==> src/rtl/intr_ctrl.sv <==
// rtl/intr_ctrl.sv - vectored interrupt controller with rising-edge pending, mask and IDLE/REQ/SERVICE handshake
module intr_ctrl #(
  parameter int              N        = 8,
  parameter int              PC_W     = 10,
  parameter logic [PC_W-1:0] VEC_BASE = 10'h3F0
) (
  input  logic            clk,
  input  logic            reset,
  input  logic [N-1:0]    irq_in,
  input  logic            mask_we,
  input  logic [N-1:0]    mask_wd,
  input  logic            int_ack,
  input  logic            int_ret,
  output logic            cpu_int,
  output logic [PC_W-1:0] vector,
  output logic            in_service,
  output logic [N-1:0]    pending,
  output logic [N-1:0]    mask_q
);

  localparam int ID_W = (N > 1) ? $clog2(N) : 1;

  typedef enum logic [1:0] {
    IDLE    = 2'd0,
    REQ     = 2'd1,
    SERVICE = 2'd2
  } state_t;

  state_t          state_q, state_d;
  logic [N-1:0]    pending_q, pending_d;
  logic [N-1:0]    mask_d;
  logic [N-1:0]    mask_r_q;
  logic [N-1:0]    prev_q, prev_d;
  logic [ID_W-1:0] cur_id_q, cur_id_d;

  logic [N-1:0]    rise;
  logic [N-1:0]    req;
  logic [N-1:0]    req_iso;
  logic [ID_W-1:0] sel;

  // Lowest-index enabled pending source, isolated as x & -x then encoded
  always_comb begin
    rise    = irq_in & ~prev_q;
    req     = pending_q & mask_r_q;
    req_iso = req & (~req + {{(N-1){1'b0}}, 1'b1});
    sel     = '0;
    for (int i = 0; i < N; i++) begin
      if (req_iso[i]) sel = ID_W'(i);
    end
  end

  always_comb begin
    state_d   = state_q;
    cur_id_d  = cur_id_q;
    pending_d = pending_q;
    mask_d    = mask_we ? mask_wd : mask_r_q;
    prev_d    = irq_in;

    case (state_q)
      IDLE: begin
        if (req != '0) begin
          state_d  = REQ;
          cur_id_d = sel;
        end
      end
      REQ: begin
        // Acknowledge wins over a same-edge mask write that would cancel the offer
        if (int_ack) begin
          state_d             = SERVICE;
          pending_d[cur_id_q] = 1'b0;
        end else if (!(pending_q[cur_id_q] & mask_r_q[cur_id_q])) begin
          state_d = IDLE;
        end
      end
      SERVICE: begin
        if (int_ret) state_d = IDLE;
      end
      default: state_d = IDLE;
    endcase

    // A fresh edge on the acknowledged source re-arms it
    pending_d = pending_d | rise;
  end

  always_ff @(posedge clk) begin
    if (reset) begin
      state_q   <= IDLE;
      pending_q <= '0;
      mask_r_q  <= '0;
      cur_id_q  <= '0;
      prev_q    <= irq_in;
    end else begin
      state_q   <= state_d;
      pending_q <= pending_d;
      mask_r_q  <= mask_d;
      cur_id_q  <= cur_id_d;
      prev_q    <= prev_d;
    end
  end

  assign cpu_int    = (state_q == REQ);
  assign in_service = (state_q == SERVICE);
  assign vector     = VEC_BASE + PC_W'(cur_id_q);
  assign pending    = pending_q;
  assign mask_q     = mask_r_q;

endmodule
==> config.mk <==
export PLATFORM = asap7
export DESIGN_NAME = intr_ctrl
export DESIGN_NICKNAME = d
export VERILOG_FILES = /design/src/rtl/intr_ctrl.sv
export SDC_FILE = /design/constraint.sdc
export NUM_CORES = 1
export LEC_CHECK = 0
export ABC_AREA = 1
export BUFFER_PORTS_ARGS = -buffer_cell BUFx2_ASAP7_75t_R
export CAP_MARGIN = 20
export CELL_PAD_IN_SITES_DETAIL_PLACEMENT = 1
export CELL_PAD_IN_SITES_GLOBAL_PLACEMENT = 1
export CORE_AREA = 1.5 1.5 9 9.2
export CORNER = BC
export DETAILED_ROUTE_END_ITERATION = 12
export DIE_AREA = 0 0 10.5 10.7
export HOLD_SLACK_MARGIN = 2.0
export PLACE_DENSITY_LB_ADDON = 0.12
export SETUP_SLACK_MARGIN = 10.0
export SLEW_MARGIN = 10
export SYNTH_ARGS = -nofsm -noshare
export SYNTH_HDL_FRONTEND = slang
export SYNTH_SLANG_ARGS = --single-unit
==> constraint.sdc <==
# times in ps, capacitances in fF
create_clock -name clk -period 490 [get_ports clk]
set_clock_uncertainty 20 [all_clocks]
set_input_delay 24.5 -clock clk [delete_from_list [all_inputs] [get_ports clk]]
set_output_delay 24.5 -clock clk [all_outputs]
set_load 1 [all_outputs]
==> asap7_excerpts/config.mk <==
# Excerpt of asap7/config.mk
# A value set with ?= is a default, which the design's own settings replace.
export DONT_USE_CELLS          = *x1p*_ASAP7* *xp*_ASAP7*
export DONT_USE_CELLS          += SDF* ICG*
export IO_PLACER_H             ?= M4
export IO_PLACER_V             ?= M5
export MIN_ROUTING_LAYER       ?= M2
export MIN_CLK_ROUTING_LAYER   ?= M4
export MAX_ROUTING_LAYER       ?= M7
==> asap7_excerpts/tech.lef <==
# Excerpt of asap7/lef/asap7_tech_1x_201209.lef
LAYER M1
  TYPE ROUTING ;
  DIRECTION VERTICAL ;
  PITCH 0.036 ;
  WIDTH 0.018 ;
END M1
LAYER M2
  TYPE ROUTING ;
  DIRECTION HORIZONTAL ;
  WIDTH 0.018 ;
  PITCH 0.045 0.036 ;
END M2
LAYER M3
  TYPE ROUTING ;
  DIRECTION VERTICAL ;
  PITCH 0.036 ;
  WIDTH 0.018 ;
END M3
LAYER M4
  TYPE ROUTING ;
  DIRECTION HORIZONTAL ;
  PITCH 0.048 ;
  WIDTH 0.024 ;
END M4
LAYER M5
  TYPE ROUTING ;
  DIRECTION VERTICAL ;
  PITCH 0.048 ;
  WIDTH 0.024 ;
END M5
LAYER M6
  TYPE ROUTING ;
  DIRECTION HORIZONTAL ;
  PITCH 0.064 ;
  WIDTH 0.032 ;
END M6
LAYER M7
  TYPE ROUTING ;
  DIRECTION VERTICAL ;
  PITCH 0.064 ;
  WIDTH 0.032 ;
  TYPE ROUTING ;
  DIRECTION VERTICAL ;
END M7
# Excerpt of asap7/lef/asap7sc7p5t_28_R_1x_220121a.lef
SITE asap7sc7p5t
  CLASS CORE ;
  SIZE 0.054 BY 0.270 ;
END asap7sc7p5t
==> asap7_excerpts/setRC.tcl <==
# Excerpt of asap7/setRC.tcl
# Resistance in kohm and capacitance in fF, per um of wire. Final timing uses extracted values instead.
set_layer_rc -layer M2 -resistance 4.62311E-02 -capacitance 1.84542E-01
set_layer_rc -layer M3 -resistance 3.63251E-02 -capacitance 1.53955E-01
set_layer_rc -layer M4 -resistance 2.03083E-02 -capacitance 1.89434E-01
set_layer_rc -layer M5 -resistance 1.93005E-02 -capacitance 1.71593E-01
set_layer_rc -layer M6 -resistance 1.18619E-02 -capacitance 1.76146E-01
set_layer_rc -layer M7 -resistance 1.25311E-02 -capacitance 1.47030E-01
set_wire_rc -signal -resistance 3.23151E-02 -capacitance 1.73323E-01
set_wire_rc -clock -resistance 5.13971E-02 -capacitance 1.44549E-01
==> asap7_excerpts/cells.lib <==
/* Parts of the Liberty data used for synthesis and timing (excerpt, values as in the source).
   Cells: for some kinds of gate, the type with the most instances after synthesis (run 1). Some
   cells of the worst setup path after layout (run 1) are included. Some of that path's arcs have
   their delay table, with only the index points near the path's slews and loads. Further tables are
   examples, with their first few index points only. Units and nominal conditions, the same in each
   file, are given once. Everything else is left out. */
/* asap7/lib/NLDM/asap7sc7p5t_INVBUF_RVT_FF_nldm_220122.lib.gz */
library (asap7sc7p5t_INVBUF_RVT_FF_nldm_211120) {
  delay_model : table_lookup;
  capacitive_load_unit (1,ff);
  leakage_power_unit : "1pW";
  time_unit : "1ps";
  voltage_unit : "1V";
  input_threshold_pct_fall : 50;
  input_threshold_pct_rise : 50;
  nom_temperature : 0;
  nom_voltage : 0.77;
  output_threshold_pct_fall : 50;
  output_threshold_pct_rise : 50;
  slew_lower_threshold_pct_fall : 10;
  slew_lower_threshold_pct_rise : 10;
  slew_upper_threshold_pct_fall : 90;
  slew_upper_threshold_pct_rise : 90;
  operating_conditions (PVT_0P77V_0C) {
    process : 1;
    temperature : 0;
    voltage : 0.77;
  }
  lu_table_template (delay_template_7x7_x1) {
    variable_1 : input_net_transition;
    variable_2 : total_output_net_capacitance;
  }
  cell (BUFx2_ASAP7_75t_R) {
    area : 0.0729;
    pin (Y) {
      direction : output;
      function : "A";
      max_capacitance : 92.16;
      timing () {
        related_pin : "A";
        timing_sense : positive_unate;
        timing_type : combinational;
        cell_fall (delay_template_7x7_x1) {
          index_1 ("20, 40, 80");
          index_2 ("1.44, 2.88");
          values ( \
            "18.1586, 20.3794", \
            "22.9131, 25.2633", \
            "29.5341, 32.0679" \
          );
        }
      }
    }
    pin (A) {
      direction : input;
      capacitance : 0.577042;
    }
  }
  cell (INVx1_ASAP7_75t_R) {
    area : 0.04374;
    leakage_power () {
      value : 32.6162;
    }
    pin (Y) {
      direction : output;
      function : "!A";
      max_capacitance : 46.08;
    }
    pin (A) {
      direction : input;
      capacitance : 0.683716;
    }
  }
  cell (INVx3_ASAP7_75t_R) {
    area : 0.0729;
    pin (Y) {
      direction : output;
      function : "!A";
      max_capacitance : 92.16;
      timing () {
        related_pin : "A";
        timing_sense : negative_unate;
        timing_type : combinational;
        cell_fall (delay_template_7x7_x1) {
          index_1 ("40, 80, 160");
          index_2 ("5.76, 11.52");
          values ( \
            "14.8628, 21.7159", \
            "18.9832, 28.1473", \
            "23.78, 36.1412" \
          );
        }
      }
    }
    pin (A) {
      direction : input;
      capacitance : 1.95945;
    }
  }
}
/* asap7/lib/NLDM/asap7sc7p5t_SIMPLE_RVT_FF_nldm_211120.lib.gz */
library (asap7sc7p5t_SIMPLE_RVT_FF_nldm_250407) {
  cell (NAND2x1_ASAP7_75t_R) {
    area : 0.08748;
    cell_leakage_power : 73.0228;
    leakage_power () {
      value : 73.0228;
    }
    pin (Y) {
      direction : output;
      function : "(!A) + (!B)";
      max_capacitance : 46.08;
    }
    pin (A) {
      direction : input;
      capacitance : 1.07898;
    }
    pin (B) {
      direction : input;
      capacitance : 1.08055;
    }
  }
  cell (NOR2x1_ASAP7_75t_R) {
    area : 0.08748;
    cell_leakage_power : 45.8729;
    leakage_power () {
      value : 45.8729;
    }
    pin (Y) {
      direction : output;
      function : "(!A * !B)";
      max_capacitance : 46.08;
    }
    pin (A) {
      direction : input;
      capacitance : 1.08944;
    }
    pin (B) {
      direction : input;
      capacitance : 1.10419;
    }
  }
}
/* asap7/lib/NLDM/asap7sc7p5t_SEQ_RVT_FF_nldm_220123.lib */
library (asap7sc7p5t_SEQ_RVT_FF_nldm_220123) {
  lu_table_template (delay_template_7x7) {
    variable_1 : input_net_transition;
    variable_2 : total_output_net_capacitance;
  }
  power_lut_template (passive_power_template_7x1) {
    variable_1 : input_transition_time;
  }
  cell (DFFHQNx1_ASAP7_75t_R) {
    area : 0.2916;
    leakage_power () {
      value : 150.698;
    }
    pin (QN) {
      direction : output;
      function : "IQN";
      max_capacitance : 46.08;
      timing () {
        related_pin : "CLK";
        timing_sense : non_unate;
        timing_type : rising_edge;
        cell_rise (delay_template_7x7) {
          index_1 ("20, 40");
          index_2 ("11.52, 23.04, 46.08");
          values ( \
            "71.7458, 102.15, 162.447", \
            "75.4545, 105.863, 166.15" \
          );
        }
      }
    }
    pin (CLK) {
      direction : input;
      capacitance : 0.52201;
      internal_power () {
        when : "(!D * !QN)";
        fall_power (passive_power_template_7x1) {
          index_1 ("5, 10");
          values ( \
            "0.729938, 0.724046" \
          );
        }
      }
    }
    pin (D) {
      direction : input;
      capacitance : 0.62135;
    }
    ff (IQN,IQNN) {
      clocked_on : "CLK";
      next_state : "!D";
    }
  }
}
# Cells and area after synthesis (run 1), for the excerpt's cell types
# cell_type count area_um2
set synth_cell_usage {}
lappend synth_cell_usage {DFFHQNx1 29 8.456}
lappend synth_cell_usage {NAND2x1 29 2.537}
lappend synth_cell_usage {NOR2x1 26 2.274}
lappend synth_cell_usage {INVx1 20 0.875}
lappend synth_cell_usage {BUFx2 9 0.656}
lappend synth_cell_usage {INVx3 5 0.364}
lappend synth_cell_usage {{other types (15)} 75 7.932}
lappend synth_cell_usage {total 193 23.095}

# Cell delays on the worst setup path of the routed design (run 1)
# Loads are pin plus wire capacitance. Wire resistance can move a delay away from a plain table lookup.
dict set report layout_path_start {
  path_type {register to output}
  launch_clk_at_ps 36.5
}
# cell_type pins edge_in_out wire_delay_in_ps input_transition_ps fanout load_fF cell_delay_ps out_arrival_ps
set layout_path_arcs {}
lappend layout_path_arcs {DFFHQNx1 CLK->QN rise->rise 0.0 21.5 14 17.91 87.9 124.4}
lappend layout_path_arcs {INVx3 A->Y rise->fall 1.0 116.7 7 7.48 24.0 149.4}
lappend layout_path_arcs {BUFx2 A->Y fall->fall 0.6 35.2 1 1.42 21.7 171.7}
dict set report layout_path_end {
  arrival_ps 172.0
  required_time_ps 445.5
  setup_slack_ps 273.5
}

==> results.cfg, run 1 <==
[outcome]
result_of_the_run = completed

[synthesis]
netlist_area_um2 = 23.1
synth_fa_ha_area_share_pct = 0
largest_family_of_logic_cells_by_synthesized_area = simple AND/OR/NAND/NOR gates
ys_types = 21
number_of_cells_produced_by_synthesis = 193
yosys.area_share.xor_xnor_pct = 0
syn_avg_cell_area_um2 = 0.120
synthesis.yosys.warnings = 1
synthSimpleGateAreaFrac_pct = 30.8
ys_seq_elements = 29
compound_cell_area_share_of_the_yosys_netlist_pct = 21.2
synth-seq-area-share_pct = 36.6

[sta]
setup_slack_ps = 274
timing.fmax_ghz = 4.62
max_slew.worst_pin.slew_ps = 117
timing_hold_violations_final = 0
finalSetupViolations = 0
max-slew-margin-rel_pct = 63.5
slew_viol_final = 0
min_period_over_period_pct = 44.2
period_needed_ps = 216
rsz0062_at_grt = no
tns_ps = 0

[pwr]
comb_power_share_pct = 29.8
internal_power_mw = 0.151
power.switching_mw = 0.0762
power.leakage_nw = 18.5
power.total_mw = 0.228
seq_power_share_pct = 46.0
ir_worst_vdd_uv = 1500
pwr_density_cell_nw_per_um2 = 7110
swShare_pct = 33.5
share_clk_of_total_power_pct = 24.3

[worst_setup_path]
worstPathMaxFanout = 14
cp.arrival_ps = 172
worst_setup_path_end_kind = output pin
worst_ep_required_time_ps = 446
critical_path_class = reg2out
crit_path_start_kind = flop

[clock_tree]
clock_buffer_count_from_cts = 5
cts_tree = done
root_buffer = BUFx2_ASAP7_75t_R
clock_path_buffers = 2
insertion_delay_ps = 37
cts_resized = 0
cts.clk_slew.worst_paths_ps = 22
cts.sinks = 29
ctsHtreeMaxLevel = 2

[detailed_routing]
ant_nets = 0
drt_iter0_drc = 11
m3_wirelength_um = 316
wl_per_cell_um = 1.67
detail_route.wirelength_um = 592
routed-via-count = 1889
dr_wl_m4_um = 42
m2Wirelength_um = 213
drt_drc_violations_left = 0
dr.pass1.iters = 2
drt-vias-per-instance = 5.34

[grt]
grt_util_all_layers_pct = 6.79
gr-total-overflow = 0
grt_pass1_vias = 2032
grt_pass1_wl_um = 953
grt_max_degree = 15

[cells_and_area]
fill_cells = 478
final_net_count = 318
final_cell_mix = BUFx2_ASAP7_75t_R, NAND2x1_ASAP7_75t_R, DFFHQNx1_ASAP7_75t_R
register_area_um2 = 8.46
final_area_um2 = 32.0
multi_input_comb_area_um2 = 12.0
diodes = 0
drive_gt1_share_pct = 51.0
flow.area_growth_from_synthesis_pct = 38.6
final_common_cell = BUFx2_ASAP7_75t_R

[placed_design]
place_ws_ps = 278
hpwl_um = 440
buffer_ports.inserted = 41
gp_congestion = 0.520
dpl_cell_area_um2 = 26.9

[floorplanning]
floorplan.core_area_um2 = 56.3
floorplan.initialDensity_pct = 41.0
std_cell_rows = 28
fp.dieArea_um2 = 112
fp.dieH_um = 10.7
chipWidth_um = 10.5
design.portCount = 49

[flow_run]
maxCapViolations = 0

[worst_hold_path]
min_delay_worst_type = in2reg
[critical path, cell delays in order, from the launching register on]
cell	delay (ps)
DFFHQNx1_ASAP7_75t_R	88
INVx3_ASAP7_75t_R	24
BUFx2_ASAP7_75t_R	22
[stage by stage]
stage                     util, %  hold WS (ps)  cells
after global placement       47.7          7.50    284
final                        56.8          5.38    354
after CTS                    56.6          2.01    352
after detailed placement     47.7          7.53    284
after global routing         56.8          4.61    354
after floorplan                 -         -4.70    198
[final timing paths]
path	slack, ps	start	depth (start not counted)	endpoint
max	274	cur_id_q[0]	2	vector[0]
min	5	reset	4	pending[1]
max reg2reg	278	cur_id_q[0]	7	state_q[0]
min reg2reg	18	prev_q[4]	2	pending[4]
[registers in the layout (all words and copies together) (netlist names)]
name	cells
pending	8
state_q	2
prev_q	8
cur_id_q	3
mask_q	8
[timing repair]
| item | CTS | global route |
|---|---|---|
| endpoints found under the setup margin | 0 | 0 |
| setup buffers | 0 | 0 |
| hold endpoints to repair | 27 | 2 |
| hold buffers | 60 | 2 |
[Yosys cell counts]
master	instances	area, um^2
DFFHQNx1_ASAP7_75t_R	29	8.46
NAND2x1_ASAP7_75t_R	29	2.54
NOR2x1_ASAP7_75t_R	26	2.27
INVx1_ASAP7_75t_R	20	0.875
AOI21x1_ASAP7_75t_R	17	1.98
OA21x2_ASAP7_75t_R	17	1.74
BUFx2_ASAP7_75t_R	9	0.656
AO21x1_ASAP7_75t_R	8	0.700
AND3x1_ASAP7_75t_R	6	0.525
AND2x2_ASAP7_75t_R	5	0.437
INVx3_ASAP7_75t_R	5	0.365
INVx2_ASAP7_75t_R	4	0.233
NAND2x2_ASAP7_75t_R	4	0.583
NOR2x2_ASAP7_75t_R	4	0.583
OAI21x1_ASAP7_75t_R	3	0.350
OR2x2_ASAP7_75t_R	2	0.175
AO22x1_ASAP7_75t_R	1	0.131
BUFx12f_ASAP7_75t_R	1	0.262
BUFx6f_ASAP7_75t_R	1	0.146
TIEHIx1_ASAP7_75t_R	1	0.0437
TIELOx1_ASAP7_75t_R	1	0.0437
[power by group through the flow]
stage	Sequential, mW	Combinational [mW]	Clock (mW)
2_1_floorplan	0.104	0.0498	0
5_1_grt	0.105	0.0710	0.0586
3_3_place_gp	0.108	0.0554	0
3_5_place_dp	0.108	0.0565	0
4_1_cts	0.105	0.0673	0.0549
6_report	0.105	0.0677	0.0552
[per-layer routing]
| layer | share of wire, % | track usage (%) |
|---|---|---|
| M2 | 36 | 12.1 |
| M3 | 53 | 15.6 |
| M4 | 7.1 | 3.05 |
| M5 | 3.4 | 1.78 |
| M6 | 0 | 0 |
| M7 | 0 | 0 |
[cell type report]
cell class | count | share of cell area [%]
inverters | 29 | 4.60
repair buffers | 103 | 23.5
flip-flops and latches | 29 | 26.4
clock buffers | 7 | 1.73
clock inverters | 1 | 0.228
well taps | 56 | 5.10
multi-input cells | 122 | 37.5
tie cells | 7 | 0.956
[cell families (layout without fill, tap and decap cells)]
logic type | after synthesis | after routing
AO/OA/AOI/OAI | 46 | 46
buffers and inverters | 40 | 140
flip-flops | 29 | 29
other | 2 | 7
AND/OR/NAND/NOR | 76 | 76
Note: power is estimated with default switching activity, not from simulation.
==> inputs of run 2 (changes only) <==
CORE_AREA = 1.5 1.5 9.7 9.9   (was 1.5 1.5 9 9.2)
DIE_AREA = 0 0 11.2 11.4   (was 0 0 10.5 10.7)
clock period = 175 ps   (was 490 ps; I/O delays follow)
==> results.cfg, run 2 (synthesized netlist as in run 1, its figures left out) <==
[placed_design]
numPlacedInstances = 305
hpwl_um = 443
gp_congestion = 0.517
buffer_ports.inserted = 41
place_ws_ps = 4.10

[cells_and_area]
final_common_cell = BUFx2_ASAP7_75t_R
register_area_um2 = 8.49
fill_cells = 535
drive_gt1_share_pct = 58.4
flow.area_growth_from_synthesis_pct = 55.6
final_net_count = 359
diodes = 0
finalNonFillerCells = 399
final_cell_mix = BUFx2_ASAP7_75t_R, NAND2x1_ASAP7_75t_R, DFFHQNx1_ASAP7_75t_R
multi_input_comb_area_um2 = 12.1
final_core_util_pct = 54.4

[worst_setup_path]
crit_slowest_cell = DFFHQNx2_ASAP7_75t_R
crit_path_start_kind = flop
worst_r2r_startpoint = cur_id_q[0]
worstRegToRegCells = 7
worst-path-buf-inv = 1
cp.arrival_ps = 179
critical_path_class = reg2reg
worstPathMaxFanout = 7
worst_ep_required_time_ps = 184
r2r_setup_slack_ps = 5
timing.critical_path.max_delay_family = simple AND/OR/NAND/NOR gates
critical-path-top-cell-by-count = NAND2x1_ASAP7_75t_R
max_incr_delay_on_cp_ps = 53
crit-reg2reg-capture = state_q[0]
worstPathCellList = BUFx6f, NAND2x1, AND3x1, NOR2x1, NAND2x1, NAND2x1, AOI21x1
worst_setup_path_end_kind = flop

[floorplanning]
std_cell_rows = 30
fp.dieArea_um2 = 128
floorplan.initialDensity_pct = 35.0
fp.dieH_um = 11.4
floorplan.core_area_um2 = 66.0
design.portCount = 49
chipWidth_um = 11.2

[pwr]
internal_power_mw = 0.476
pwr_density_cell_nw_per_um2 = 19600
power.switching_mw = 0.228
seq_power_share_pct = 40.3
ir_worst_vdd_uv = 3260
swShare_pct = 32.4
power.leakage_nw = 22.2
comb_power_share_pct = 34.0
share_clk_of_total_power_pct = 25.7

[sta]
rsz0062_at_grt = yes
slew_viol_final = 0
period_needed_ps = 170
max-slew-margin-rel_pct = 80.3
timing_hold_violations_final = 0
tns_ps = 0
timing.fmax_ghz = 5.90
max_slew.worst_pin.slew_ps = 63.0
finalSetupViolations = 0
hold-worst-slack_ps = 8.31
min_period_over_period_pct = 96.9
setup_slack_ps = 5.40

[worst_hold_path]
min_delay_path_depth = 5
min_from = mask_we
min_delay_worst_type = in2reg
hold-path-endpoint = mask_q[5]

[detailed_routing]
routed-via-count = 2057
highest-signal-layer = M5
ant_nets = 0
drt-vias-per-instance = 5.16
wl_per_cell_um = 1.61
dr_wl_m4_um = 40
m3_wirelength_um = 332
drt_drc_violations_left = 0
m2Wirelength_um = 239
detail_route.wirelength_um = 642
drt_iter0_drc = 16
dr.pass1.iters = 3

[clock_tree]
ctsHtreeMaxLevel = 2
clock_path_buffers = 2
insertion_delay_ps = 39
clock_buffer_count_from_cts = 5
cts.sinks = 29
cts_tree = done
cts.clk_slew.worst_paths_ps = 25
root_buffer = BUFx2_ASAP7_75t_R

[flow_run]
maxCapViolations = 0

[grt]
grt_max_degree = 12
grt_util_all_layers_pct = 6.36
grt_pass1_wl_um = 1030
gr-total-overflow = 0
grt_pass1_vias = 2158

[outcome]
result_of_the_run = completed
-- run 2: power groups by stage --
stage / logic [mW] / clock network, mW / registers [mW]
finish: 0.240 / 0.181 / 0.284
global route: 0.252 / 0.192 / 0.285
CTS: 0.230 / 0.183 / 0.283
detailed placement: 0.185 / 0 / 0.292
global placement: 0.185 / 0 / 0.292
floorplan: 0.140 / 0 / 0.291
-- run 2: worst max-delay path by stage --
stage	start	end	cells past startpoint
after floorplan	pending[2]	cur_id_q[0]	8
after global placement	cur_id_q[0]	state_q[0]	8
after detailed placement	cur_id_q[0]	state_q[0]	8
after CTS	cur_id_q[0]	state_q[0]	8
after global routing	pending[0]	cur_id_q[0]	8
final	cur_id_q[0]	state_q[0]	7
-- run 2: cell type report --
type,instances,area share [%]
inverter,29,4.10
clock inverter,2,0.406
clock buffer,6,1.66
tie,7,0.852
timing repair buffer,144,30.7
multi-input combinational,122,33.8
sequential,29,23.6
tap,60,4.87
-- run 2: metal layers --
layer  track usage (%)  vias up
M2                11.9     1064
M3                13.9       86
M6                   0        0
M7                   0        -
M1                   -      872
M4                2.62       35
M5                2.21        0
-- run 2: worst reg2reg max path, stage by stage (launching register included) --
cell and delay (ps):
DFFHQNx2_ASAP7_75t_R 53, BUFx6f_ASAP7_75t_R 21, NAND2x1_ASAP7_75t_R 9, AND3x1_ASAP7_75t_R 20, NOR2x1_ASAP7_75t_R 10, NAND2x1_ASAP7_75t_R 11
NAND2x1_ASAP7_75t_R 8, AOI21x1_ASAP7_75t_R 9
-- run 2: repair_timing --
action                                  in CTS  in global routing
endpoints found under the setup margin       3                  9
setup buffers                                2                  1
hold endpoints to repair                    29                  0
hold buffers                                83                  0
resized for setup                            1                  9
pin swaps                                    0                  6
-- run 2: stage by stage --
stage / power, mW / cell area [um^2]
floorplan: 0.431 / 23.4
global placement: 0.477 / 28.5
detailed placement: 0.477 / 28.5
CTS: 0.695 / 35.6
global route: 0.728 / 35.9
finish: 0.704 / 35.9
==> inputs of run 3 (changes only) <==
CORE_AREA = 1.5 1.5 11.2 8.6   (was 1.5 1.5 9.7 9.9)
CTS_BUF_LIST = BUFx16f_ASAP7_75t_R   (was not set)
DIE_AREA = 0 0 12.7 10.1   (was 0 0 11.2 11.4)
==> results.cfg, run 3 (synthesized netlist as in run 1, its figures left out) <==
[detailed_routing]
m3_wirelength_um = 260
highest-signal-layer = M5
drt_iter0_drc = 9
routed-via-count = 1953
m2Wirelength_um = 267
ant_nets = 0
drt-vias-per-instance = 5.31
wl_per_cell_um = 1.65
dr_wl_m4_um = 46
drt_drc_violations_left = 0
dr.pass1.iters = 2
detail_route.wirelength_um = 606

[worst_hold_path]
min_delay_worst_type = in2reg

[sta]
period_needed_ps = 169
finalSetupViolations = 0
timing.fmax_ghz = 5.92
hold-worst-slack_ps = 3.54
rsz0062_at_grt = yes
min_period_over_period_pct = 96.5
timing_hold_violations_final = 0
slew_viol_final = 0
max-slew-margin-rel_pct = 79.9
max_slew.worst_pin.slew_ps = 64.4

[clock_tree]
cts.clk_slew.worst_paths_ps = 7
ctsHtreeMaxLevel = 2
clock_path_buffers = 2
clock_buffer_count_from_cts = 5
insertion_delay_ps = 31
root_buffer = BUFx16f_ASAP7_75t_R
cts.sinks = 29
cts_tree = done

[placed_design]
gp_congestion = 0.496
buffer_ports.inserted = 41
hpwl_um = 434

[pwr]
power.leakage_nw = 22.2
ir_worst_vdd_uv = 7900
pwr_density_cell_nw_per_um2 = 25600

[worst_setup_path]
max_incr_delay_on_cp_ps = 51
critical-path-top-cell-by-count = NAND2x1_ASAP7_75t_R
cp.arrival_ps = 168
worst-path-buf-inv = 1
worstPathMaxFanout = 4
critical_path_class = reg2reg
worst_setup_path_end_kind = flop
worst_ep_required_time_ps = 174
crit_path_start_kind = flop
crit_slowest_cell = DFFHQNx2_ASAP7_75t_R
worstPathCellList = BUFx6f, NAND2x1, AND3x1, NOR2x1, NAND2x1, NAND2x1, AOI21x1
timing.critical_path.max_delay_family = simple AND/OR/NAND/NOR gates

[floorplanning]
design.portCount = 49
fp.dieArea_um2 = 128
fp.dieH_um = 10.1
floorplan.initialDensity_pct = 35.4
chipWidth_um = 12.7
floorplan.core_area_um2 = 65.2
std_cell_rows = 25

[cells_and_area]
fill_cells = 529
final_core_util_pct = 53.6
diodes = 0
flow.area_growth_from_synthesis_pct = 51.3
final_common_cell = BUFx2_ASAP7_75t_R
drive_gt1_share_pct = 55.0
final_cell_mix = BUFx2_ASAP7_75t_R, NAND2x1_ASAP7_75t_R, DFFHQNx1_ASAP7_75t_R
multi_input_comb_area_um2 = 12.1
register_area_um2 = 8.50
final_net_count = 338

[grt]
grt_util_all_layers_pct = 6.01
grt_max_degree = 12
grt_pass1_wl_um = 967
grt_pass1_vias = 2044
gr-total-overflow = 0

[outcome]
result_of_the_run = completed

[flow_run]
maxCapViolations = 0
==> run 3: report_power, final <==
part	switching [mW]	internal, mW	total [mW]
combinational	0.107	0.112	0.219
sequential	0.0183	0.271	0.289
clock	0.121	0.264	0.385
==> run 3: worst paths after layout <==
kind                                  start    endpoint  slack (ps)  cells past startpoint
worst max-delay path            cur_id_q[0]  state_q[0]           6                      7
worst min-delay path                int_ack  state_q[1]           4                      4
worst max register to register  cur_id_q[0]  state_q[0]           6                      7
worst min register to register    prev_q[1]  pending[1]          18                      2
==> run 3: cell type report <==
class	count	share of cell area, %
sequential	29	24.3
clock buffer	5	4.59
tie	7	0.876
tap	50	4.17
timing repair buffer	123	26.8
clock inverter	3	0.459
inverter	29	4.21
multi-input combinational	122	34.5
==> run 3: routing by layer <==
layer / vias up / track usage [%]
M4: 25 / 2.82
M1: 830 / -
M7: - / 0
M2: 1019 / 13.3
M5: 0 / 2.46
M6: 0 / 0
M3: 79 / 10.9
==> run 3: stage by stage <==
step / cells / setup WS [ps] / instance area (um^2) / power [mW] / TNS, ps
after floorplan: 198 / 7.87 / 23.4 / 0.431 / 0
after global placement: 291 / 3.81 / 27.9 / 0.473 / 0
after detailed placement: 291 / 1.60 / 27.9 / 0.473 / 0
after CTS: 364 / 6.10 / 34.6 / 0.893 / 0
after global routing: 368 / -0.792 / 34.9 / 0.919 / -0.898
final: 368 / 6.07 / 34.9 / 0.893 / 0
==> run 3: worst min-delay path: stages <==
cell and delay (ps):
BUFx2_ASAP7_75t_R 11, BUFx2_ASAP7_75t_R 15, AO22x1_ASAP7_75t_R 16, AND2x2_ASAP7_75t_R 14
==> run 3: timing repair <==
item	CTS	global route
setup buffers	3	4
pin swaps	6	5
endpoints found under the hold margin	28	0
hold buffers	61	0
resized for setup	5	0
endpoints found under the setup margin	4	4
gates cloned	1	0
